File: config.mk
export PLATFORM = ihp-sg13g2
export DESIGN_NAME = wptr_full
export DESIGN_NICKNAME = d
export VERILOG_FILES = /design/src/rtl/wptr_full.sv
export SDC_FILE = /design/constraint.sdc
export NUM_CORES = 1
export LEC_CHECK = 0
export ABC_AREA = 1
export BUFFER_PORTS_ARGS = -buffer_cell sg13g2_buf_1
export CELL_PAD_IN_SITES_DETAIL_PLACEMENT = 0
export CELL_PAD_IN_SITES_GLOBAL_PLACEMENT = 1
export CORE_MARGIN = 25
export CORE_UTILIZATION = 47
export DETAILED_ROUTE_END_ITERATION = 10
export HOLD_SLACK_MARGIN = 0.02
export PLACE_DENSITY = 0.94
export SYNTH_ARGS = -nofsm -noshare
export SYNTH_HDL_FRONTEND = slang
export SYNTH_SLANG_ARGS = --single-unit
File: constraint.sdc
create_clock -name wclk -period 2.4 [get_ports wclk]
set_input_delay 0.6 -clock wclk [delete_from_list [all_inputs] [get_ports wclk]]
set_output_delay 0.6 -clock wclk [all_outputs]
set_load 0.01 [all_outputs]
File: src/rtl/wptr_full.sv
// Write-side pointer and full-flag generator for a dual-clock FIFO.
// Keeps the binary write address and the Gray write pointer. Brings the
// reader's Gray pointer into wclk through a two-flop synchronizer, and
// derives registered full, almost-full, fill level and a sticky overflow
// flag from the two pointers.
module wptr_full #(
    parameter int ADDRSIZE     = 4,
    parameter int AFULL_THRESH = 2
) (
    input  logic                wclk,
    input  logic                wrst,
    input  logic                winc,
    input  logic [ADDRSIZE:0]   rptr,
    input  logic                woverflow_clr,
    output logic                wen,
    output logic [ADDRSIZE-1:0] waddr,
    output logic [ADDRSIZE:0]   wptr,
    output logic                wfull,
    output logic                wafull,
    output logic [ADDRSIZE:0]   wlevel,
    output logic                woverflow
);

    localparam int DEPTH = 1 << ADDRSIZE;

    // The free-slot count uses one extra bit so that DEPTH - level cannot
    // wrap, even when the threshold is DEPTH itself.
    localparam logic [ADDRSIZE+1:0] DEPTH_X  = (ADDRSIZE+2)'(DEPTH);
    localparam logic [ADDRSIZE+1:0] THRESH_X = (ADDRSIZE+2)'(AFULL_THRESH);

    logic [ADDRSIZE:0]   wbin;
    logic [ADDRSIZE:0]   wbnext;
    logic [ADDRSIZE:0]   wgnext;
    logic [ADDRSIZE:0]   wq1_rptr;
    logic [ADDRSIZE:0]   wq2_rptr;
    logic [ADDRSIZE:0]   rbin_s;
    logic [ADDRSIZE:0]   lvl_next;
    logic [ADDRSIZE:0]   full_cmp;
    logic [ADDRSIZE+1:0] free_next;
    logic                wfull_next;
    logic                wafull_next;

    // Gray to binary: each binary bit is the XOR of all Gray bits at or
    // above it, starting from the MSB.
    function automatic logic [ADDRSIZE:0] gray2bin(input logic [ADDRSIZE:0] g);
        logic [ADDRSIZE:0] b;
        b[ADDRSIZE] = g[ADDRSIZE];
        for (int i = ADDRSIZE - 1; i >= 0; i--) begin
            b[i] = b[i+1] ^ g[i];
        end
        return b;
    endfunction

    // A write is dropped while full, so the pointers hold.
    assign wen    = winc & ~wfull;
    assign waddr  = wbin[ADDRSIZE-1:0];

    assign wbnext = wbin + {{ADDRSIZE{1'b0}}, wen};
    assign wgnext = (wbnext >> 1) ^ wbnext;

    // Only the second synchronizer stage is used. Occupancy is therefore
    // judged against a read pointer up to two edges old, which can only
    // overstate it.
    assign rbin_s   = gray2bin(wq2_rptr);
    assign lvl_next = wbnext - rbin_s;

    // Full means the writer is one lap ahead: in Gray code that is the two
    // MSBs inverted and the rest equal. The extra MSB keeps a wrapped
    // pointer from looking like full.
    assign full_cmp   = {~wq2_rptr[ADDRSIZE:ADDRSIZE-1], wq2_rptr[ADDRSIZE-2:0]};
    assign wfull_next = (wgnext == full_cmp);

    // At full the free count is zero, so full always implies almost-full.
    assign free_next   = DEPTH_X - {1'b0, lvl_next};
    assign wafull_next = (free_next <= THRESH_X);

    // Two-flop synchronizer bringing the read pointer into wclk.
    always_ff @(posedge wclk) begin
        if (wrst) begin
            wq1_rptr <= '0;
            wq2_rptr <= '0;
        end else begin
            wq1_rptr <= rptr;
            wq2_rptr <= wq1_rptr;
        end
    end

    // Binary address and Gray pointer advance together on every accepted write.
    always_ff @(posedge wclk) begin
        if (wrst) begin
            wbin <= '0;
            wptr <= '0;
        end else begin
            wbin <= wbnext;
            wptr <= wgnext;
        end
    end

    // Registered status flags and level. For overflow, a set in the same
    // cycle as a clear wins.
    always_ff @(posedge wclk) begin
        if (wrst) begin
            wfull     <= 1'b0;
            wafull    <= 1'b0;
            wlevel    <= '0;
            woverflow <= 1'b0;
        end else begin
            wfull     <= wfull_next;
            wafull    <= wafull_next;
            wlevel    <= lvl_next;
            woverflow <= (winc & wfull) | (woverflow & ~woverflow_clr);
        end
    end

endmodule

==> results, run 1 <==
- The run finished with clean final reports.
- The nature of the critical path startpoint is an input port.
- Of the available clock period, the critical path in the final layout requires 0.768.
- The cell sitting at the root of the clock tree is a buf_4.
- During I/O placement, the number of pins put on the boundary was 27.
- After synthesis the netlist holds a flip-flop and latch count of 27.
- The max-fanout violation count is 0.
- For the pin with the worst max-slew slack, the measured transition is 0.266 ns.
- For hold timing, the worst endpoint is wq2_rptr[0]$_SDFF_PP0_.
- Setup repair after global routing left no endpoint under its margin.
- After detailed routing, the number of remaining DRC violations is 0.
- For this run, the number of Yosys warnings is 1.
- The net count of the finished layout is 208.
- The largest incremental delay on the critical path is 0.24 ns.
- Data on the critical path is required at its endpoint by 2.48 ns.
- The maximum net fanout on the critical path is 5.
- The count of fill cells added during filler insertion is 266.
- Wires add up to 3.60 mm.
- The leakage dissipation is 133 nW.
- The capture point of the worst reg-to-reg path is wafull$_SDFF_PP0_.
- The number of buffers created by CTS is 5.
- The power density normalized to cell area is 338 nW/um^2.
- The net switching share of the total power is 0.183.
- The startpoint of the worst hold path is wq1_rptr[0]$_SDFF_PP0_.
- The reg-to-reg startpoint is wq2_rptr[3]$_SDFF_PP0_.
- The die is 121 um tall.
- Setup total negative slack on the finished layout was measured at 0 ns.
- The ratio of cells with drive above 1 in the final layout is 0.106.
- In this run, post-CTS hold repair placed 0 buffers.
- The setup slack of the worst register-to-register path is 0.82 ns.
- The floorplan step defined a die boundary enclosing 14700 sq um.
- The share of total power dissipated in the clock network is 0.172.
- The core region is 4800 sq um.
- The critical path goes through buf_1 -> nor2b_2 -> nand2_2 -> nor2_2 -> xnor2_1 -> xor2_1 -> nand2_1 -> nand2_2 -> xor2_1 -> nand2_1 -> nand2_1 -> nand2_2 -> nor2_2.
- IR analysis of the VDD net gives a maximum drop of 0.00184 V.
- The slowest stage of the critical path is the xnor2_1 cell.
- The global-route congestion overflow total is 0.
- The final route contains 922 vias.
- The wire length on Metal3 is 1.28 mm.
- The number of antenna violations at the first check in global routing was 0.
- Of the total power, combinational logic draws 0.145.
- Counting instances, the worst hold path has a depth of 1.
- Routability-driven placement finished with a final weighted congestion of 0.515.
- The most common cell after layout, fill and taps aside is buf_1.
- 0 antenna diodes ended up in the layout.
- The post-CTS setup buffer count is 0.
- In this run, post-CTS repair resized a total of 0 instances.
- On the final layout, the worst clock skew is 0.00366 ns.
- The synthesized area divided by synthesized cell count is 17.1 sq um.
- The first global-routing pass estimated 5.85 mm of wire.
- The via-per-instance ratio is 4.66.
- The detailed router finished its first iteration with 63 violations.
- The count of final setup violators is 0.
- The tap cell count is 0.
- The post-synthesis cell type count is 20.
- The worst min-delay path class is reg -> reg.
- Detailed routing placed a total of 22 um of wire on Metal4.
- In this run the number of H-tree levels came out at 2.
- The number of sinks driven by the clock tree is 27.
- In this run the power spent charging and discharging nets is 176 uW.
- In this run the horizontal extent of the chip is 121 um.
- The initial core utilization is 0.495.
- Timing would allow up to 542 MHz.
- The number of iterations in the first detailed-routing pass is 4.
- The largest net degree at the start of global routing is 9.
- Of the synthesized area, sequential elements account for 0.557.
- In the layout the commonest cells are buf_1, dfrbpq_1, tiehi.
- The type of the setup path with the least slack is in -> reg.
- The placement row count is 18.
- The endpoint type of the worst setup path is a flop.
- The total count of hold-check failures in the final report came to 0.
- The data arrival time of the worst path is 1.92 ns.
- The clock network latency to the later pin of the worst-skew pair is 0.19 ns.
- The half-perimeter wire length of the detailed placement result is 3.04 mm.
- Once layout is complete, the utilization of the core stands at 0.591.
- In the final routing, the length of wire on Metal2 measures 2.30 mm.
- The origin of the worst setup path is winc.
- From synthesis to final layout, the design area changed by 19.5%.
- The global router's overall resource usage is 0.0374.
- After clock tree synthesis, the clock-pin slew on the worst setup and hold paths is 0.05 ns.
- Summing every instance area after synthesis gives 2380 sq um.
- The detail route stage leaves a number of antenna-violating nets equal to 0.
- The number of cells on the worst reg-to-reg path is 16.
- The via count of the first global-routing pass was 975.
- The internal portion of the total power is 784 uW.
- The post-synthesis cell count is 139.
- The worst pin sits at a relative slew slack of 0.894.
- Max-cap violations in this run came to 0.
- Of the total power, registers draw 0.684.
- The clock passes through at most 2 buffers.
- The count of buffers inserted at the top-level ports is 26.
- TritonCTS built the clock tree.
- The clock period could shrink to 1.84 ns.
- The number of pins exceeding their max-slew limit in the final report is 0.
- After detailed routing, the average wire length per cell comes to 18.2 um.
[per-layer routing]
layer   share of wire  track usage  up-vias
Metal5              0            0        -
Metal4         0.0061            0        0
Metal3           0.35       0.0511        6
Metal2           0.64        0.105      374
Metal1              -            -      542
[flip-flops by register name, summed over array words and instances, names as in the netlist]
signal / cells
wfull: 1
wbin: 4
woverflow: 1
wq1_rptr: 5
wafull: 1
wlevel: 5
wq2_rptr: 5
wptr: 5
[kinds of logic (layout without fill, tap and decap cells)]
family	Yosys count	count (layout)	share of synthesized area
other cells	1	27	0.00306
simple gates	73	73	0.268
buf+inv	15	48	0.0374
xor+xnor	20	20	0.122
flops	27	27	0.557
compound gates	3	3	0.0122
[stage by stage]
step	cell area [sq um]	setup slack [ns]	std cells	total power [mW]	hold slack (ns)
3_3_place_gp	2760	0.412	192	0.800	0.248
2_1_floorplan	2560	0.566	165	0.766	0.246
6_report	2840	0.556	198	0.960	0.265
4_1_cts	2840	0.573	198	0.970	0.269
5_1_grt	2840	0.420	198	1.01	0.276
3_5_place_dp	2760	0.373	192	0.804	0.254
[Yosys cell counts (all sizes together)]
cell | n | share of area
nor2b | 11 | 0.044
nor2 | 16 | 0.053
nand3 | 12 | 0.046
a21oi | 2 | 0.0076
nand2b | 1 | 0.0038
xnor2 | 14 | 0.086
nand2 | 27 | 0.098
and2 | 4 | 0.015
nand4 | 1 | 0.0046
buf | 2 | 0.0061
a22oi | 1 | 0.0046
tiehi | 1 | 0.0031
or2 | 1 | 0.0038
xor2 | 6 | 0.037
dfrbpq | 27 | 0.56
inv | 13 | 0.031
[worst max-delay path by stage]
stage,end,slack (ns)
floorplan,wafull$_SDFF_PP0_,0.57
global placement,wafull$_SDFF_PP0_,0.41
detailed placement,wafull$_SDFF_PP0_,0.37
CTS,wafull$_SDFF_PP0_,0.57
global route,wafull$_SDFF_PP0_,0.42
finish,wafull$_SDFF_PP0_,0.56
[power groups by stage]
stage / Sequential, mW / Combinational (mW) / Clock, mW
floorplan: 0.670 / 0.0963 / 0
global placement: 0.664 / 0.136 / 0
detailed placement: 0.664 / 0.140 / 0
CTS: 0.656 / 0.140 / 0.174
global route: 0.657 / 0.158 / 0.192
finish: 0.656 / 0.139 / 0.165
[worst max-delay path, delay by kind of cell]
family	cells	cell delay (ns)
xor gates and xnor gates	3	0.59
and+or+nand+nor	9	0.66
buffers and inverters	1	0.06
[layout make-up]
cell class	count	area, sq um	share of cell area
clock buffers	5	72.6	0.0256
inverters	13	74.4	0.0262
repair buffers	29	210	0.0742
clock inverters	1	5.44	0.00192
multi-input cells	96	956	0.337
tie cells	27	196	0.0691
flip-flops and latches	27	1320	0.466
Note: power is estimated with default switching activity, not from simulation.
==> run 2, diff against run 1 <==
--- a/config.mk
+++ b/config.mk
@@ -10,10 +10,10 @@
 export CELL_PAD_IN_SITES_DETAIL_PLACEMENT = 0
 export CELL_PAD_IN_SITES_GLOBAL_PLACEMENT = 1
 export CORE_MARGIN = 25
-export CORE_UTILIZATION = 47
+export CORE_UTILIZATION = 39
 export DETAILED_ROUTE_END_ITERATION = 10
 export HOLD_SLACK_MARGIN = 0.02
-export PLACE_DENSITY = 0.94
+export PLACE_DENSITY = 0.84
 export SYNTH_ARGS = -nofsm -noshare
 export SYNTH_HDL_FRONTEND = slang
 export SYNTH_SLANG_ARGS = --single-unit
==> constraint.sdc (replaced) <==
create_clock -name wclk -period 1.65 [get_ports wclk]
set_input_delay 0.4125 -clock wclk [delete_from_list [all_inputs] [get_ports wclk]]
set_output_delay 0.4125 -clock wclk [all_outputs]
set_load 0.01 [all_outputs]
==> run 2 against run 1 <==
  * Die area is 12% higher
  * Largest power group unchanged
  * First-iteration DRC count fell by 9.5%
  * Cell area grew 5.6%
  * Power up 48%
  * Critical endpoint unchanged
==> results, run 2 (synthesized netlist as in run 1, its figures left out) <==
- The clock skew after layout is 0.00450 ns.
- Across the run, the number of max-cap violations was 0.
- Data arrives at the worst endpoint at 1.65 ns.
- Summed over all layers, the routed wires come to 3.89 mm.
- The worst setup path is launched from an input port.
- The startpoint identified for the worst register-to-register timing path is wq2_rptr[3]$_SDFF_PP0_.
- In the final routing, the length of wire on Metal2 measures 2.44 mm.
- The leakage dissipation is 186 nW.
- The count of fill cells added during filler insertion is 356.
- Buffers placed on the I/O ports in this run total 26.
- The ratio of cells with drive above 1 in the final layout is 0.105.
- The number of nets with antenna violations after routing is 0.
- Setup violations remaining at the end of the flow were counted as 0.
- The H-tree was split into 2 levels.
- The clock network latency to the later pin of the worst-skew pair is 0.19 ns.
- The max-fanout violation count is 0.
- The worst register-to-register path ends at wafull$_SDFF_PP0_.
- The number of pins exceeding their max-slew limit in the final report is 0.
- The tree built by TritonCTS fans out to 27 sinks.
- STA classifies the critical path endpoint as a flop.
- Buffers inserted during clock tree synthesis total 5.
- The floorplan step defined a die boundary enclosing 16400 sq um.
- The global router's overall resource usage is 0.0348.
- The critical path starts at winc.
- In this run the worst path has a maximum fanout of 3.
- The TritonCTS clock tree is done.
- The pin slew with the least headroom to its limit is 0.176 ns.
- The first routing iteration left 57 violations.
- Setup total negative slack on the finished layout was measured at 0 ns.
- The largest net degree at the start of global routing is 9.
- Subtracting the final worst setup slack from the clock period gives 1.57 ns.
- The global-route wire length before repair is 6.05 mm.
- The depth of the critical timing path with buffers and inverters included is 15.
- Timing would allow up to 639 MHz.
- The setup slack of the worst register-to-register path is 0.15 ns.
- The via count of the first global-routing pass is 993.
- After detailed routing, the number of remaining DRC violations is 0.
- For this run the aggregate overflow at the end of global routing stands at 0.
- The total vias in the final route is 974.
- The largest incremental delay on the critical path is 0.18 ns.
- For this design the top-level I/O count stands at 27.
- The design received a total of 0 well taps at floorplan.
- IR analysis of the VDD net gives a maximum drop of 0.00399 V.
- The clock transition at the register clock pins on the worst setup and hold paths after CTS is 0.05 ns.
- Together, buffers and inverters on the worst path number 3.
- In the routed layout, each cell is associated on average with a via count of 4.45.
- The type of the setup path with the least slack is in -> reg.
- The flow ran to the end, and the final reports show no timing, DRC or antenna violations.
- The number of nets in the finished design is 229.
- The number of antenna violations at the first check in global routing came to 0.
- The routed design uses 1.32 mm of Metal3 wire.
- Leaving out fill and tap cells, the most frequent cell in the layout is buf_1.
- The capture point of the critical path is wafull$_SDFF_PP0_.
- Of the available clock period, the critical path in the final layout requires 0.949.
- The slowest cell on the critical path is xor2_1.
- The area growth from synthesis to layout is 26.2%.
- The initial core utilization is 0.407.
- After detailed routing, the Metal4 layer carries 124 um of wire.
- The top cell types in the final layout, fill and taps aside, are buf_1, dfrbpq_1, tiehi.
- The cell sitting at the root of the clock tree is a buf_4.
- The HPWL after detailed placement is 3.27 mm.
- The placement row count is 20.
- The total count of hold-check failures in the final report is 0.
- Walking the worst path, the cells encountered are buf_1 -> nor2b_2 -> nand2_2 -> nor2_2 -> inv_1 -> nor2_2 -> or2_1 -> nand2_2 -> buf_1 -> xnor2_1 -> xor2_1 -> nand2_1 -> nand2_1 -> nand2_2 -> nor2_2.
- The min-delay analysis places its worst path in the category reg -> reg.
- Across all hold checks on the routed design, the worst slack comes to 0.263 ns.
- The worst-case reg-to-reg path depth is 16.
- At the end of routability-driven placement, the weighted congestion stood at 0.486.
- The power density normalized to cell area is 473 nW/um^2.
- After detailed routing, the average wire length per cell comes to 17.7 um.
- Data on the critical path is required at its endpoint by 1.73 ns.
- The height of the die is 128 um.
- The floorplan core area is 5840 sq um.
- The number of iterations in the first detailed-routing pass is 4.
- The relative slew slack is 0.930.
- The number of antenna diodes in the final layout is 0.
- The die outline width is 128 um.
- On the critical path the largest part of the delay comes from simple AND/OR/NAND/NOR gates.
- The clock tree buffer depth is 2.
[run 2: repair_timing]
| action | in CTS | in global routing |
|---|---|---|
| resized for setup | 0 | 2 |
| setup endpoints to repair | 0 | 2 |
| setup buffers | 0 | 3 |
| hold buffers | 0 | 0 |
[run 2: worst min-delay path by stage]
stage | start | endpoint | slack (ns) | depth (start not counted)
2_1_floorplan | wq1_rptr[0]$_SDFF_PP0_ | wq2_rptr[0]$_SDFF_PP0_ | 0.25 | 1
3_3_place_gp | wq1_rptr[2]$_SDFF_PP0_ | wq2_rptr[2]$_SDFF_PP0_ | 0.25 | 1
3_5_place_dp | wq1_rptr[1]$_SDFF_PP0_ | wq2_rptr[1]$_SDFF_PP0_ | 0.25 | 1
4_1_cts | wq1_rptr[2]$_SDFF_PP0_ | wq2_rptr[2]$_SDFF_PP0_ | 0.27 | 1
5_1_grt | wq1_rptr[2]$_SDFF_PP0_ | wq2_rptr[2]$_SDFF_PP0_ | 0.28 | 1
6_report | wq1_rptr[3]$_SDFF_PP0_ | wq2_rptr[3]$_SDFF_PP0_ | 0.26 | 1
[run 2: area by class of cell]
class	instances	area [sq um]	share of cell area
sequential	27	1320	0.441
multi-input combinational	96	963	0.321
timing repair buffer	50	363	0.121
tie	27	196	0.0654
inverter	13	74.4	0.0248
clock buffer	5	72.6	0.0242
clock inverter	1	5.44	0.00182
[run 2: power breakdown]
group          internal, mW  switching, mW
clock                 0.114          0.127
sequential            0.945         0.0107
combinational        0.0955          0.125
[run 2: stage by stage]
stage                     cells   util  worst slack (ns)  total power [mW]  area (sq um)
final                       219  0.513            0.0847              1.42          3000
after global routing        219  0.513          -0.00929              1.48          3000
after CTS                   216  0.508            0.0579              1.43          2970
after detailed placement    210  0.495            -0.151              1.19          2890
after global placement      210  0.495           -0.0190              1.18          2890
after floorplan             165      -           0.00345              1.11          2560
[run 2: worst register-to-register path: cells and delay by family, from the launching register on]
kind | cells | stage delay, ns
XOR/XNOR | 2 | 0.24
AND/OR/NAND/NOR | 14 | 0.92
flip-flops | 1 | 0.22
[run 2: routing by layer]
metal   share of wire  vias up  global-route usage
Metal5              0        -                   0
Metal4          0.032        0             0.00116
Metal3           0.34       24              0.0476
Metal2           0.63      368              0.0964
Metal1              -      582                   -
==> run 3, diff against run 2 <==
--- a/config.mk
+++ b/config.mk
@@ -13,7 +13,7 @@
 export CORE_UTILIZATION = 39
 export DETAILED_ROUTE_END_ITERATION = 10
 export HOLD_SLACK_MARGIN = 0.02
-export PLACE_DENSITY = 0.84
+export PLACE_DENSITY = 0.86
 export SYNTH_ARGS = -nofsm -noshare
 export SYNTH_HDL_FRONTEND = slang
 export SYNTH_SLANG_ARGS = --single-unit
==> run 3 against run 2 <==
  * Clock power grew 2%
  * Via count grew 0.21%
  * Non-clock buffer count grew 2
  * First-iteration DRC count grew 11%
  * Fmax grew 1.8%
  * Setup slack gained 0.028 ns
  * Critical path depth shrank 1
  * Cell area grew 0.24%
  * Core utilization grew 0.12 points
  * Combinational power grew 2%
  * Sequential power is essentially flat
  * Sequential share of layout area shrank 0.11 points
==> results, run 3 (synthesized netlist as in run 1, its figures left out) <==
- Summed over all nets, the half-perimeter wirelength after detailed placement is 3.36 mm.
- For this run the aggregate overflow at the end of global routing stands at 0.
- Counting along the longest clock path gives a buffer depth of 2.
- The total count of hold-check failures in the final report is 0.
- Setup repair after global routing left no endpoint under its margin.
- The endpoint type of the worst setup path is a flop.
- The worst pin sits at a relative slew slack of 0.933.
- Setup violations remaining at the end of the flow were counted as 0.
- The share of total power dissipated in sequential elements is 0.670.
- The final weighted congestion of routability-driven global placement is 0.480.
- The maximum frequency from static timing analysis is 650 MHz.
- Measured along the y axis, the die boundary spans 128 um.
- The leakage dissipation is 186 nW.
- The share of the clock period used by the worst path after layout is 0.932.
- The number of levels in the clock H-tree is 2.
- The total vias in the final route is 976.
- The clock network latency to the later pin of the worst-skew pair is 0.20 ns.
- The data arrival time of the worst path is 1.61 ns.
- Buffers added to address setup during post-CTS repair amount to 0.
- The largest vdd supply drop is 0.00286 V.
- The number of design-rule violations left by the first detailed-router iteration is 63.
- The number of antenna violations at the first check in global routing is 0.
- The internal power of the cells totals 1.16 mW.
- The die area is 16400 sq um.
- The type of the setup path with the least slack is in -> reg.
- The largest net degree at the start of global routing is 9.
- The first detailed-routing pass took 4 iterations.
- Of the cells placed in the final design, the portion with a size suffix greater than 1 is 0.0950.
- The number of pins exceeding their max-slew limit in the final report is 0.
- The run finished with clean final reports.
- In the routed design, unresolved DRC markers number 0.
- The number of gates given a new drive strength after cts is 0.
- Row generation in the floorplan step produced 20 rows.
- The number of top-level pins is 27.
- Along the worst path, the maximum fanout reaches 3.
- The pin slew with the least headroom to its limit is 0.167 ns.
- The count of fill cells added during filler insertion is 352.
- The flow inserted 0 tap cells.
- Power spread over the standard cell area amounts to 474 nW/um^2.
- For this design the total switching power over the nets is 268 uW.
- The tightest min-delay check is of the reg -> reg type.
- The number of antenna cells inserted is 0.
- The clock share of power is 0.172.
- Clock skew on the completed layout was measured at 0.00398 ns.
- The initial core utilization is 0.407.
- Summed over all failing endpoints, the final setup total negative slack is 0 ns.
- The number of buffers created by CTS is 5.
- Clock tree synthesis found a total of 27 sinks.
- The count of buffers inserted at the top-level ports is 26.
- Subtracting the final worst setup slack from the clock period gives 1.54 ns.
- The design draws 1.42 mW.
- The number of nets with antenna violations after routing is 0.
- The via count of the first global-routing pass is 984.
- TritonCTS built the clock tree.
- The required time of the critical path is 1.73 ns.
- The global-route wire length before repair is 6.21 mm.
- The net switching share of the total power is 0.188.
- Compared with the post-synthesis result, the final layout area differs by 26.5%.
- The clock transition at the register clock pins on the worst setup and hold paths after CTS is 0.05 ns.
- Across every metal layer, demand over resource in global routing totals 0.0356.
- The post-detailed-route wirelength per cell is 17.5 um.
- The portion of total power attributed to combinational logic is 0.158.
- After detailed routing, the number of vias per cell comes to 4.42.
- The total length of routed wires is 3.86 mm.
- The root buffer cell is buf_4.
- The most common cell after layout, fill and taps aside is buf_1.
- The die is 128 um wide.
- The floorplan core area is 5840 sq um.
- The number of maximum-capacitance constraint violations is 0.
- The number of nets in the finished design is 231.
- The nature of the critical path startpoint is an input port.
- In this run, post-CTS hold repair placed 0 buffers.
- The max-fanout violation count is 0.
- The library cells used most frequently in the layout, excluding fill and tap cells, are buf_1, dfrbpq_1, tiehi.
==> run 3: cell count changes in the layout (fill, tap and decap cells not counted), sizes merged <==
cell,delta
buf,+2
==> run 3: per-stage QoR <==
| step | area (sq um) | hold WS, ns | cells | utilization | setup slack, ns |
|---|---|---|---|---|---|
| final | 3000 | 0.264 | 221 | 0.514 | 0.113 |
| after global placement | 2900 | 0.248 | 212 | 0.497 | -0.0139 |
| after global routing | 3000 | 0.272 | 221 | 0.514 | 0.000933 |
| after floorplan | 2560 | 0.246 | 165 | - | 0.00345 |
| after CTS | 2980 | 0.266 | 218 | 0.511 | 0.115 |
| after detailed placement | 2900 | 0.251 | 212 | 0.497 | -0.0847 |
==> run 3: critical path, stage by stage <==
cell	delay (ns)
buf_1	0.06
nor2b_2	0.11
nand2_2	0.07
nor2_2	0.08
inv_1	0.05
nor2_2	0.06
or2_1	0.10
nand2_1	0.11
xnor2_1	0.13
xnor2_1	0.11
nand4_1	0.12
nand3_1	0.09
nand2_2	0.06
nor2_2	0.05
==> run 3: power groups by stage <==
stage / Sequential (mW) / Clock [mW] / Combinational [mW]
floorplan: 0.975 / 0 / 0.140
global placement: 0.965 / 0 / 0.218
detailed placement: 0.966 / 0 / 0.225
CTS: 0.954 / 0.261 / 0.225
global route: 0.956 / 0.287 / 0.256
finish: 0.954 / 0.245 / 0.226
==> run 3: cell type report <==
class	count	area, sq um	share of cell area
Sequential cell	27	1320	0.440
Multi-Input combinational cell	96	956	0.318
Timing Repair Buffer	52	377	0.126
Tie cell	27	196	0.0652
Inverter	13	74.4	0.0248
Clock buffer	5	72.6	0.0242
Clock inverter	1	5.44	0.00181
==> run 3: layer usage <==
| layer | global-route usage | wire, um | vias up |
|---|---|---|---|
| Metal3 | 0.0485 | 1380 | 10 |
| Metal4 | 0 | 54 | 0 |
| Metal1 | - | - | 590 |
| Metal2 | 0.100 | 2420 | 376 |
| Metal5 | 0 | 0 | - |
==> run 3: worst paths after layout <==
kind | slack [ns] | cells after the start | to | startpoint
worst max-delay path | 0.11 | 14 | wafull$_SDFF_PP0_ | winc
worst min-delay path | 0.26 | 1 | wq2_rptr[0]$_SDFF_PP0_ | wq1_rptr[0]$_SDFF_PP0_
worst max register to register | 0.15 | 15 | wafull$_SDFF_PP0_ | wq2_rptr[3]$_SDFF_PP0_
worst min register to register | 0.26 | 1 | wq2_rptr[0]$_SDFF_PP0_ | wq1_rptr[0]$_SDFF_PP0_
